<file path="src/rtl/dsu_pkg.sv">
// Shared types and defaults for the data streaming unit.
package dsu_pkg;

  typedef enum logic [1:0] {
    StIdle  = 2'd0,
    StRun   = 2'd1,
    StDrain = 2'd2
  } dsu_state_e;

  localparam int unsigned DefDataW = 16;
  localparam int unsigned DefLanes = 4;
  localparam int unsigned DefBeatW = DefDataW * DefLanes;

endpackage

</file>
<file path="src/rtl/dsu_skid_fifo.sv">
// Two-entry skid FIFO that absorbs read data while the consumer stalls.
module dsu_skid_fifo
  import dsu_pkg::*;
#(
  parameter int unsigned Width = DefBeatW
) (
  input  logic             clk,
  input  logic             rst,
  input  logic             push,
  input  logic             pop,
  input  logic             flush,
  input  logic [Width-1:0] din,
  output logic [Width-1:0] dout,
  output logic [1:0]       count,
  output logic             empty
);

  logic [Width-1:0] mem_q [2];
  logic             wr_ptr_q, rd_ptr_q;
  logic [1:0]       count_q;

  // Pointer and occupancy tracking; flush empties the FIFO without touching storage.
  always_ff @(posedge clk or posedge rst) begin
    if (rst) begin
      wr_ptr_q <= 1'b0;
      rd_ptr_q <= 1'b0;
      count_q  <= 2'd0;
    end else if (flush) begin
      wr_ptr_q <= 1'b0;
      rd_ptr_q <= 1'b0;
      count_q  <= 2'd0;
    end else begin
      if (push) wr_ptr_q <= ~wr_ptr_q;
      if (pop)  rd_ptr_q <= ~rd_ptr_q;
      count_q <= count_q + {1'b0, push} - {1'b0, pop};
    end
  end

  // Entry storage; cleared on reset so the head reads zero out of reset.
  always_ff @(posedge clk or posedge rst) begin
    if (rst) begin
      mem_q[0] <= '0;
      mem_q[1] <= '0;
    end else if (push && !flush) begin
      mem_q[wr_ptr_q] <= din;
    end
  end

  assign dout  = mem_q[rd_ptr_q];
  assign count = count_q;
  assign empty = (count_q == 2'd0);

  // The issue logic reserves space before reading, so a push into a full FIFO is a bug.
  assert property (@(posedge clk) disable iff (rst) !(push && !pop && !flush && count_q == 2'd2));

endmodule

</file>
<file path="src/rtl/dsu_stream.sv">
// Descriptor-driven strided reader streaming LANES-wide beats with full backpressure.
module dsu_stream
  import dsu_pkg::*;
#(
  parameter int unsigned DATA_W = DefDataW,
  parameter int unsigned LANES  = DefLanes,
  parameter int unsigned ADDR_W = 10,
  parameter int unsigned LEN_W  = 10
) (
  input  logic                    clk,
  input  logic                    rst,
  input  logic                    cfg_valid,
  output logic                    cfg_ready,
  input  logic [ADDR_W-1:0]       cfg_base,
  input  logic [LEN_W-1:0]        cfg_len,
  input  logic [ADDR_W-1:0]       cfg_stride,
  input  logic                    abort,
  output logic                    mem_rd_en,
  output logic [ADDR_W-1:0]       mem_rd_addr,
  input  logic [LANES*DATA_W-1:0] mem_rd_data,
  output logic                    out_valid,
  input  logic                    out_ready,
  output logic [LANES*DATA_W-1:0] out_data,
  output logic                    out_last,
  output logic                    busy,
  output logic                    done
);

  localparam int unsigned BeatW = LANES * DATA_W;

  dsu_state_e        state_q, state_d;
  logic [ADDR_W-1:0] addr_q, addr_d, stride_q, stride_d;
  logic [LEN_W-1:0]  issue_rem_q, issue_rem_d, beat_rem_q, beat_rem_d;
  logic              inflight_q, inflight_d, done_q, done_d;

  logic       cfg_hs, issue, pop, last_issue, last_pop, fifo_empty;
  logic [1:0] fifo_count;
  logic [2:0] occ;

  // Occupancy after this cycle counts the read already in flight, so two slots are never
  // over-committed.
  assign pop        = out_valid & out_ready;
  assign occ        = {1'b0, fifo_count} + {2'b00, inflight_q} - {2'b00, pop};
  assign issue      = (state_q == StRun) && (issue_rem_q != '0) && (occ < 3'd2) && !abort;
  assign cfg_hs     = (state_q == StIdle) && cfg_valid && !abort;
  assign last_issue = issue && (issue_rem_q == LEN_W'(1));
  assign last_pop   = pop && (beat_rem_q == LEN_W'(1));

  assign out_valid   = !fifo_empty;
  assign out_last    = out_valid && (beat_rem_q == LEN_W'(1));
  assign mem_rd_en   = issue;
  assign mem_rd_addr = addr_q;
  assign done        = done_q;

  // FSM state register.
  always_ff @(posedge clk or posedge rst) begin
    if (rst) state_q <= StIdle;
    else     state_q <= state_d;
  end

  // FSM next state; abort overrides every transition.
  always_comb begin
    state_d = state_q;
    unique case (state_q)
      StIdle:  if (cfg_hs && cfg_len != '0) state_d = StRun;
      StRun:   if (last_issue) state_d = StDrain;
      StDrain: if (last_pop) state_d = StIdle;
      default: state_d = StIdle;
    endcase
    if (abort) state_d = StIdle;
  end

  // FSM outputs.
  always_comb begin
    cfg_ready = (state_q == StIdle);
    busy      = (state_q != StIdle);
  end

  // Datapath next state: address walk, remaining counts and completion pulse.
  always_comb begin
    addr_d      = addr_q;
    stride_d    = stride_q;
    issue_rem_d = issue_rem_q;
    beat_rem_d  = beat_rem_q;
    inflight_d  = issue;
    done_d      = 1'b0;
    if (abort) begin
      addr_d      = '0;
      stride_d    = '0;
      issue_rem_d = '0;
      beat_rem_d  = '0;
      inflight_d  = 1'b0;
    end else if (cfg_hs) begin
      addr_d      = cfg_base;
      stride_d    = cfg_stride;
      issue_rem_d = cfg_len;
      beat_rem_d  = cfg_len;
      done_d      = (cfg_len == '0);
    end else begin
      if (issue) begin
        addr_d      = addr_q + stride_q;
        issue_rem_d = issue_rem_q - LEN_W'(1);
      end
      if (pop) begin
        beat_rem_d = beat_rem_q - LEN_W'(1);
        done_d     = last_pop;
      end
    end
  end

  // Datapath registers.
  always_ff @(posedge clk or posedge rst) begin
    if (rst) begin
      addr_q      <= '0;
      stride_q    <= '0;
      issue_rem_q <= '0;
      beat_rem_q  <= '0;
      inflight_q  <= 1'b0;
      done_q      <= 1'b0;
    end else begin
      addr_q      <= addr_d;
      stride_q    <= stride_d;
      issue_rem_q <= issue_rem_d;
      beat_rem_q  <= beat_rem_d;
      inflight_q  <= inflight_d;
      done_q      <= done_d;
    end
  end

  // Read data lands one cycle after issue; a cleared inflight flag drops data after abort.
  dsu_skid_fifo #(
    .Width(BeatW)
  ) u_fifo (
    .clk  (clk),
    .rst  (rst),
    .push (inflight_q),
    .pop  (pop),
    .flush(abort),
    .din  (mem_rd_data),
    .dout (out_data),
    .count(fifo_count),
    .empty(fifo_empty)
  );

endmodule

</file>
<file path="config.mk">
export PLATFORM = asap7
export DESIGN_NAME = dsu_stream
export DESIGN_NICKNAME = d
export VERILOG_FILES = /design/src/rtl/dsu_pkg.sv /design/src/rtl/dsu_skid_fifo.sv /design/src/rtl/dsu_stream.sv
export SDC_FILE = /design/constraint.sdc
export NUM_CORES = 1
export LEC_CHECK = 0
export ABC_CLOCK_PERIOD_IN_PS = 805
export CAP_MARGIN = 40
export CORE_ASPECT_RATIO = 0.75
export CORE_MARGIN = 1
export CORE_UTILIZATION = 50
export CORNER = BC
export CTS_CLUSTER_DIAMETER = 10
export DETAILED_ROUTE_END_ITERATION = 10
export DONT_BUFFER_PORTS = 1
export PLACE_DENSITY = 0.68
export SYNTH_ARGS = -nofsm -noshare
export SYNTH_HDL_FRONTEND = slang
export SYNTH_SLANG_ARGS = --single-unit
export TNS_END_PERCENT = 30
</file>
<file path="constraint.sdc">
# times in ps, capacitances in fF
create_clock -name clk -period 805 [get_ports clk]
set_clock_uncertainty 20 [all_clocks]
set_input_delay 80.5 -clock clk [delete_from_list [all_inputs] [get_ports clk]]
set_output_delay 80.5 -clock clk [all_outputs]
set_load 0.5 [all_outputs]
</file>
==> impl_metrics.tcl, run 1 <==
set metrics [dict create \
    seq_area_frac_synth 0.492 \
    clkPwrFrac 0.197 \
    period_share 0.501 \
    dieArea_um2 342 \
    slowest_delay_ps 104 \
    intPower_uw 981 \
    power_switching_uw 438 \
    required_ps 705 \
    maxCapViolations 0 \
    cts_max_path_buffers 2 \
    h-tree-depth 4 \
    seqPwrFrac 0.443 \
    layout.nets 1266 \
    crit_start "u_fifo.rd_ptr_q$_DFFE_PP0P_" \
    dr_total_vias 8971 \
    syn2layout_area_growth_pct 14.7 \
    status "complete, no violations" \
    cts_buffers 17 \
    routed_wirelength_mm 2.63 \
    grt_max_degree 82 \
    initial_core_util 0.510 \
    via_per_inst 7.00 \
    hpwl_mm 1.82 \
    placed_cells_incl_taps 1165 \
    worst_setup_path_start_kind "flip-flop" \
    ys_async_sr_fraction 1.00 \
    slowest_stage "DFFASRHQNx1" \
    n_antenna_cell 0 \
    dr.pass1.iters 4 \
    hold_end "mem_rd_addr[8]$_DFFE_PP0P_" \
    ios 179 \
    grt_pass1_vias 8046 \
    irDropWorstVdd_uv 2150 \
    timing.fmax_mhz 2480 \
    hold_viol 0 \
    rows 52 \
    crit_type "reg -> out" \
    synth-seq-cells 176 \
    finalSetupViolCount 0 \
    die_h_um 16.3 \
    worst_pin_slew_ps 190 \
    cp_cell_sequence "BUFx3 > NAND2x1 > OA21x2" \
    cts_sinks 176 \
    dr_wl_m3_mm 1.14 \
    reg2reg_to "u_fifo.mem_q[99]$_DFFE_PP0P_" \
    drt_iter0_drc 158 \
    syn_area_per_cell_um2 0.146 \
    hold_path.class "in -> reg" \
    numPortBuffers 0 \
    cp_num_buf_inv 1 \
    holdPathStages 1 \
    grt_usage 0.0944 \
    synth_flop_cell "DFFASRHQNx1" \
    cts_tree "done" \
    drive_above_1_share 0.345 \
    drc_errors 0 \
    cp_max_fo 50 \
    reg2reg_from "inflight_q$_DFF_PP0_" \
    synth.distinct_cells 38 \
    crit_path_end_kind "output port" \
    final-max-slew-violation-count 0 \
    power_leakage_uw 0.0806 \
    switching_share 0.309 \
    grt_overflow_total 0 \
    cp_top_family "flip-flops" \
    worstRegToRegCells 5 \
    clock-root-buffer "BUFx4" \
    ant_nets 0 \
    pwr-share-comb 0.360 \
    cp.arrival_ps 303 \
    finalSetupTns_ps 0 \
    synthCells 931 \
    wl_m4_um 306 \
    avgRoutedWirePerCell_um 2.05 \
    coreArea_um2 266 \
    wl_m2_mm 1.08 \
    p_per_area_nw_per_um2 9120 \
    finalWeightedCongestion 0.559 \
    relSlewSlack 0.406 \
    reg2reg_slack_ps 471 \
    yosysWarnings 1 \
    path_clk_slew_ps 13 \
    syn-cell-area_um2 136 \
    worstHoldStart "cfg_base[8]" \
    grt_pass1_wl_mm 4.15 \
    post-route-min-period_ps 403 \
    rsz0062_at_grt "no" \
    worstSkewPairLatency_ps 64 \
    fp.dieW_um 21.0 \
    fin_cells 1282 \
]
[worst reg2reg max path: stages (launching register included)]
cell and delay (ps):
DFFASRHQNx1 57, OR3x4 68, BUFx3 97, BUFx16f 29, NAND2x1 30, OA21x2 17
[per-stage QoR]
| step | utilization | total power (uW) | hold WS (ps) | worst slack, ps | cell area [um^2] |
|---|---|---|---|---|---|
| 6_report | 0.585 | 1420 | 4.53 | 402 | 156 |
| 3_5_place_dp | 0.541 | 1130 | 23.4 | 468 | 144 |
| 5_1_grt | 0.585 | 1470 | 0.481 | 385 | 156 |
| 2_1_floorplan | - | 1090 | 20.8 | 373 | 143 |
| 3_3_place_gp | 0.537 | 1130 | 22.8 | 470 | 143 |
| 4_1_cts | 0.583 | 1420 | 0.492 | 399 | 155 |
[placed cells by master, fill, tap and decap left out, types with 4 or more instances in the layout]
master       instances
OR2x2                5
AND3x1              11
AND4x1               5
NOR2x1               7
MAJx2                6
DFFASRHQNx1        176
AO222x2              4
BUFx2               88
INVx1              105
XNOR2x2             16
INVx4                5
AO22x1              15
AO32x1               5
OR3x1                4
AO221x1              5
BUFx3                4
NAND2x1            214
OA211x2              4
OA21x2             204
TIEHIx1            176
XOR2x2              13
AOI211x1             4
AND2x2              19
BUFx16f              4
AO21x1              27
BUFx10              16
AND5x1               7
[registers in the layout, summed over array words and instances, names as in the netlist]
register,count
stride_q,10
u_fifo.count,2
beat_rem_q,10
issue_rem_q,10
u_fifo.rd_ptr_q,1
mem_rd_addr,10
done,1
u_fifo.mem_q,128
inflight_q,1
state_q,2
u_fifo.wr_ptr_q,1
[cell type report]
type	count	area [um^2]
Clock buffer	24	4.40
Clock inverter	7	0.612
Fill cell	1431	110
Inverter	107	4.72
Multi-Input combinational cell	593	60.2
Sequential cell	176	66.7
Tap cell	104	3.03
Tie cell	176	7.70
Timing Repair Buffer	95	8.21
[cell usage after synthesis (5+ instances only)]
| cell type | count | area (um^2) |
|---|---|---|
| AND2x2 | 19 | 1.66 |
| AND3x1 | 11 | 0.962 |
| AND4x1 | 5 | 0.510 |
| AND5x1 | 7 | 0.816 |
| AO21x1 | 27 | 2.36 |
| AO221x1 | 5 | 0.729 |
| AO22x1 | 15 | 1.97 |
| AO32x1 | 5 | 0.583 |
| BUFx2 | 50 | 3.65 |
| DFFASRHQNx1 | 176 | 66.7 |
| INVx1 | 106 | 4.64 |
| MAJx2 | 6 | 0.787 |
| NAND2x1 | 214 | 18.7 |
| NOR2x1 | 7 | 0.612 |
| OA21x2 | 204 | 20.8 |
| OR2x2 | 5 | 0.437 |
| OR3x1 | 6 | 0.525 |
| XNOR2x2 | 16 | 2.57 |
| XOR2x2 | 13 | 2.08 |
[worst max-delay path by stage]
stage | to | depth (start not counted)
finish | out_data[15] | 3
global route | out_data[9] | 3
CTS | out_data[32] | 3
detailed placement | out_data[32] | 3
global placement | mem_rd_addr[3]$_DFFE_PP0P_ | 6
floorplan | beat_rem_q[0]$_DFFE_PP0P_ | 1
[per-layer routing]
layer  global-route usage  up-vias  share of wire
M6                      0        0              0
M2                  0.240     4978           0.41
M1                      -     3338              -
M5                 0.0270        0          0.041
M7                      0        -              0
M3                  0.163      529           0.43
M4                 0.0396      126           0.12
[cell families (layout without fill, tap and decap cells)]
| kind of cell | Yosys count | after routing | synth area share |
|---|---|---|---|
| XOR/XNOR | 29 | 29 | 0.0343 |
| other | 1 | 176 | 0.000322 |
| flip-flops | 176 | 176 | 0.492 |
| AO/OA/AOI/OAI | 278 | 278 | 0.219 |
| buffers and inverters | 161 | 233 | 0.0651 |
| adder cells (fa/ha/maj) | 7 | 7 | 0.00730 |
| AND/OR/NAND/NOR | 279 | 279 | 0.183 |
[what timing repair did]
item,CTS,global route
hold endpoints to repair,151,2
resized for setup,0,0
hold buffers,83,2
setup buffers,0,0
[power groups by stage]
| stage | Sequential, uW | Clock [uW] | Combinational, uW |
|---|---|---|---|
| 4_1_cts | 630 | 283 | 512 |
| 5_1_grt | 638 | 293 | 539 |
| 6_report | 629 | 279 | 511 |
| 3_3_place_gp | 637 | 0 | 493 |
| 3_5_place_dp | 636 | 0 | 499 |
| 2_1_floorplan | 629 | 0 | 466 |
No activity file was read; power rests on OpenSTA's default activity.
==> run 2, diff against run 1 <==
Settings changed: ABC_CLOCK_PERIOD_IN_PS 805 to 350, PLACE_DENSITY 0.68 to 0.7.
Clock period 805 ps to 350 ps, I/O delays scaled along.
==> impl_metrics.tcl, run 2 (same netlist as run 1, synthesis figures left out) <==
set metrics [dict create \
    grt_pass1_wl_mm 4.51 \
    syn2layout_area_growth_pct 36.6 \
    drc_errors 0 \
    fp.dieW_um 21.0 \
    nFillCells 1214 \
    finalSetupTns_ps 0 \
    dr.pass1.iters 4 \
    status "complete, no violations" \
    finalSetupViolCount 0 \
    final-max-slew-violation-count 0 \
    holdPathStages 5 \
    final_common_cell "BUFx2" \
    ant_nets 0 \
    drt_iter0_drc 291 \
    cts_resized 0 \
    multi_input_area_um2 60.2 \
    worstSkewPairLatency_ps 64 \
    hpwl_mm 1.86 \
    top_register "u_fifo.mem_q" \
    dieArea_um2 342 \
    slowest_delay_ps 74 \
    grt_pass1_vias 9065 \
    post-route-min-period_ps 312 \
    via_per_inst 6.53 \
    initial_core_util 0.510 \
    n_antenna_cell 0 \
    irDropWorstVdd_uv 6310 \
    clock-root-buffer "BUFx4" \
    ios 179 \
    crit_path_end_kind "flip-flop" \
    seqCellArea_um2 66.7 \
    worst_setup_path_start_kind "flip-flop" \
    power_leakage_uw 0.101 \
    hold_viol 0 \
    hold_end "u_fifo.mem_q[99]$_DFFE_PP0P_" \
    maxCapViolations 0 \
    cp_cell_sequence "NAND2x1 > INVx2 > AND3x1 > BUFx3 > NAND2x1 > BUFx2 > BUFx2 > OA21x2 > BUFx2 > NOR2x1 > BUFx2" \
    cts_buffers 17 \
    routed_wirelength_mm 3.11 \
    grt_usage 0.102 \
    die_h_um 16.3 \
    cts_tree "done" \
    cp.arrival_ps 343 \
    coreArea_um2 266 \
    relSlewSlack 0.402 \
    largest_reg_flops 128 \
    layout.nets 1677 \
    dr_total_vias 11054 \
    finalWeightedCongestion 0.561 \
    cpMostUsedCell "BUFx2" \
    reg2reg_to "beat_rem_q[2]$_DFFE_PP0P_" \
    reg2reg_from "state_q[1]$_DFFE_PP0P_" \
    timing.fmax_mhz 3200 \
    cp_max_fo 29 \
    path_clk_slew_ps 14 \
    h-tree-depth 4 \
    p_total_uw 3690 \
    rows 52 \
    cts_sinks 176 \
    slowest_stage "AND3x1" \
    hold_path.class "in -> reg" \
    cts_setup_buffers 0 \
    mostFrequentLayoutCells "BUFx2, NAND2x1, OA21x2, DFFASRHQNx1, TIEHIx1" \
    avgRoutedWirePerCell_um 1.83 \
    crit_type "reg -> reg" \
    grt_max_degree 97 \
    worstHoldStart "mem_rd_data[35]" \
    worst_pin_slew_ps 191 \
    period_share 0.892 \
    cts_max_path_buffers 2 \
    rsz0062_at_grt "no" \
    worstRegToRegCells 11 \
    numPortBuffers 0 \
    reg2reg_slack_ps 38 \
    drive_above_1_share 0.514 \
    grt_overflow_total 0 \
    required_ps 381 \
    p_per_area_nw_per_um2 19900 \
]
-- run 2: metal layers --
metal  vias up  GRT usage  wire [um]  share of wire
M1        4160          -          -              -
M2        5995      0.239       1090           0.35
M3         762      0.191       1530           0.49
M4         137     0.0444        361           0.12
M5           0     0.0313        123          0.040
M6           0          0          0              0
M7           -          0          0              0
-- run 2: worst max path at each step --
stage	to	slack, ps	start	depth (start not counted)
2_1_floorplan	mem_rd_addr[6]$_DFFE_PP0P_	104	mem_rd_addr[0]$_DFFE_PP0P_	8
5_1_grt	beat_rem_q[2]$_DFFE_PP0P_	31	state_q[1]$_DFFE_PP0P_	11
4_1_cts	beat_rem_q[2]$_DFFE_PP0P_	41	state_q[1]$_DFFE_PP0P_	11
3_5_place_dp	mem_rd_addr[9]$_DFFE_PP0P_	87	issue_rem_q[1]$_DFFE_PP0P_	6
3_3_place_gp	mem_rd_addr[3]$_DFFE_PP0P_	89	state_q[1]$_DFFE_PP0P_	7
6_report	beat_rem_q[2]$_DFFE_PP0P_	38	state_q[1]$_DFFE_PP0P_	11
-- run 2: layout make-up --
| class | count | share of cell area |
|---|---|---|
| Clock buffer | 25 | 0.0253 |
| Multi-Input combinational cell | 593 | 0.325 |
| Timing Repair Buffer | 506 | 0.203 |
| Tie cell | 176 | 0.0415 |
| Inverter | 107 | 0.0255 |
| Tap cell | 104 | 0.0164 |
| Clock inverter | 6 | 0.00291 |
| Sequential cell | 176 | 0.360 |
-- run 2: what timing repair did --
action                     CTS  global route
setup endpoints to repair    0             0
hold buffers               242           243
hold endpoints to repair   234           113
-- run 2: critical path: cells and delay by family, from the launching register on --
family | cells | cell delay, ps
flip-flops | 1 | 56
AND/OR/NAND/NOR | 4 | 104
buffers and inverters | 6 | 102
AO/OA/AOI/OAI | 1 | 13
-- run 2: power by group --
group          leakage, uW  switching [uW]  internal, uW
Sequential          0.0210             265          1180
Clock              0.00481             290           380
Combinational       0.0749             568          1010
Total                0.101            1120          2570
-- run 2: stage by stage --
step / std cells / util / worst slack, ps / hold WS [ps] / cell area, um^2
after detailed placement: 1177 / 0.544 / 87.1 / 10.5 / 145
after CTS: 1450 / 0.630 / 41.1 / -47.3 / 168
after global routing: 1693 / 0.697 / 31.2 / -0.191 / 185
final: 1693 / 0.697 / 37.9 / 1.42 / 185
after floorplan: 1106 / - / 104 / 16.6 / 143
after global placement: 1176 / 0.543 / 89.0 / 11.6 / 144
==> run 3, diff against run 2 <==
Settings changed: ABC_CLOCK_PERIOD_IN_PS 350 to 302, CTS_CLUSTER_SIZE from default to 24, PLACE_DENSITY 0.7 to 0.68.
Clock period 350 ps to 302 ps, I/O delays scaled along.
==> impl_metrics.tcl, run 3 (same netlist as run 1, synthesis figures left out) <==
set metrics [dict create \
    status "finished with violations" \
    violations "negative hold slack" \
    worst_pin_slew_ps 160 \
    intPower_uw 2940 \
    layout.nets 1725 \
    p_per_area_nw_per_um2 22500 \
    grt_usage 0.100 \
    grt_pass1_wl_mm 4.44 \
    slowest_delay_ps 56 \
    p_total_uw 4240 \
    rsz0062_at_grt "no" \
    drc_errors 0 \
    final_common_cell "BUFx2" \
    switching_share 0.308 \
    cts_resized 0 \
    required_ps 340 \
    worstSkewPairLatency_ps 64 \
    grt_pass1_vias 8843 \
    final-max-slew-violation-count 0 \
    crit_type "reg -> reg" \
    numPortBuffers 0 \
    slowest_stage "DFFASRHQNx1" \
    rows 52 \
    ios 179 \
    maxCapViolations 0 \
    finalWeightedCongestion 0.560 \
    irDropWorstVdd_uv 6950 \
    routed_wirelength_mm 3.14 \
    cp_cell_sequence "AND5x1 > NAND2x1 > AND4x1 > NOR2x2 > AO22x1 > BUFx2 > AO21x1 > BUFx2" \
    pre_cts_slack_ps 38.0 \
    finalSetupTns_ps 0 \
    n_antenna_cell 0 \
    worstRegToRegCells 8 \
    layout_setup_ws_ps 11.9 \
    dieArea_um2 342 \
    drive_above_1_share 0.528 \
    crit_path_end_kind "flip-flop" \
    crit_start "issue_rem_q[1]$_DFFE_PP0P_" \
    via_per_inst 6.39 \
    grt_overflow_total 0 \
    largest_reg_flops 128 \
    cts_max_path_buffers 2 \
    cts_sinks 176 \
    reg2reg_slack_ps 12 \
    endpoint "mem_rd_addr[7]$_DFFE_PP0P_" \
    hpwl_mm 1.84 \
    grt_max_degree 74 \
    hold_path.class "in -> reg" \
    pwr-share-comb 0.436 \
    cp.arrival_ps 328 \
    finalSetupViolCount 0 \
    top_register "u_fifo.mem_q" \
    fp.dieW_um 21.0 \
    cts_setup_buffers 0 \
    power_leakage_uw 0.103 \
    mostFrequentLayoutCells "BUFx2, NAND2x1, OA21x2, DFFASRHQNx1, TIEHIx1" \
    dr_total_vias 11128 \
    relSlewSlack 0.500 \
    cts_tree "done" \
    reg2reg_from "issue_rem_q[1]$_DFFE_PP0P_" \
    syn2layout_area_growth_pct 38.9 \
    drt_iter0_drc 230 \
    cpMostUsedCell "BUFx2" \
    seqPwrFrac 0.395 \
    avgRoutedWirePerCell_um 1.80 \
    cts_hold_buf 244 \
    clock-root-buffer "BUFx4" \
    coreArea_um2 266 \
    ant_nets 0 \
    reg2reg_to "mem_rd_addr[7]$_DFFE_PP0P_" \
    power_switching_uw 1310 \
    post-route-min-period_ps 290 \
    worst_setup_path_start_kind "flip-flop" \
    dr.pass1.iters 4 \
    cts_buffers 17 \
    hold-worst-slack_ps -1.14 \
    clkPwrFrac 0.169 \
    h-tree-depth 4 \
    die_h_um 16.3 \
    period_share 0.960 \
    initial_core_util 0.510 \
    cp_max_fo 17 \
    hold_viol 13 \
    path_clk_slew_ps 13 \
    timing.fmax_mhz 3450 \
]
run 3: per-stage QoR:
step	util	hold slack (ps)	cells	instance area (um^2)
after floorplan	-	11.8	1106	143
after global placement	0.544	6.77	1175	145
after detailed placement	0.544	6.81	1175	145
after CTS	0.629	-52.5	1450	167
after global routing	0.708	-4.05	1741	189
final	0.708	-1.14	1741	189
run 3: layer usage:
layer | vias up | track usage | wire length, um
M2 | 5982 | 0.240 | 1140
M3 | 760 | 0.187 | 1550
M4 | 130 | 0.0435 | 357
M6 | 0 | 0 | 0
M1 | 4256 | - | -
M5 | 0 | 0.0262 | 87
M7 | - | 0 | 0
run 3: worst max-delay path: cells and delay by family (launching register included):
kind	cells	cell delay, ps
buf+inv	2	27
simple gates	4	128
compound gates	2	46
flops	1	56
run 3: final cells by class:
type / count / area [um^2]
clock buffer: 22 / 4.05
clock inverter: 9 / 0.700
fill: 1242 / 77.6
inverter: 107 / 4.72
multi-input combinational: 593 / 60.2
sequential: 176 / 66.7
tap: 104 / 3.03
tie: 176 / 7.70
timing repair buffer: 554 / 41.4
run 3: power groups by stage:
stage / logic [uW] / registers, uW / clock network [uW]
detailed placement: 1340 / 1690 / 0
CTS: 1610 / 1670 / 727
finish: 1850 / 1680 / 717
floorplan: 1240 / 1670 / 0
global route: 1930 / 1700 / 750
global placement: 1330 / 1680 / 0
run 3: worst min path at each step:
stage	cells after the start	slack, ps	endpoint	startpoint
finish	5	-1	u_fifo.mem_q[62]$_DFFE_PP0P_	mem_rd_data[62]
global route	5	-4	u_fifo.mem_q[3]$_DFFE_PP0P_	mem_rd_data[3]
CTS	1	-52	u_fifo.mem_q[4]$_DFFE_PP0P_	mem_rd_data[4]
detailed placement	1	7	beat_rem_q[0]$_DFFE_PP0P_	abort
global placement	1	7	beat_rem_q[0]$_DFFE_PP0P_	abort
floorplan	1	12	issue_rem_q[9]$_DFFE_PP0P_	cfg_len[9]
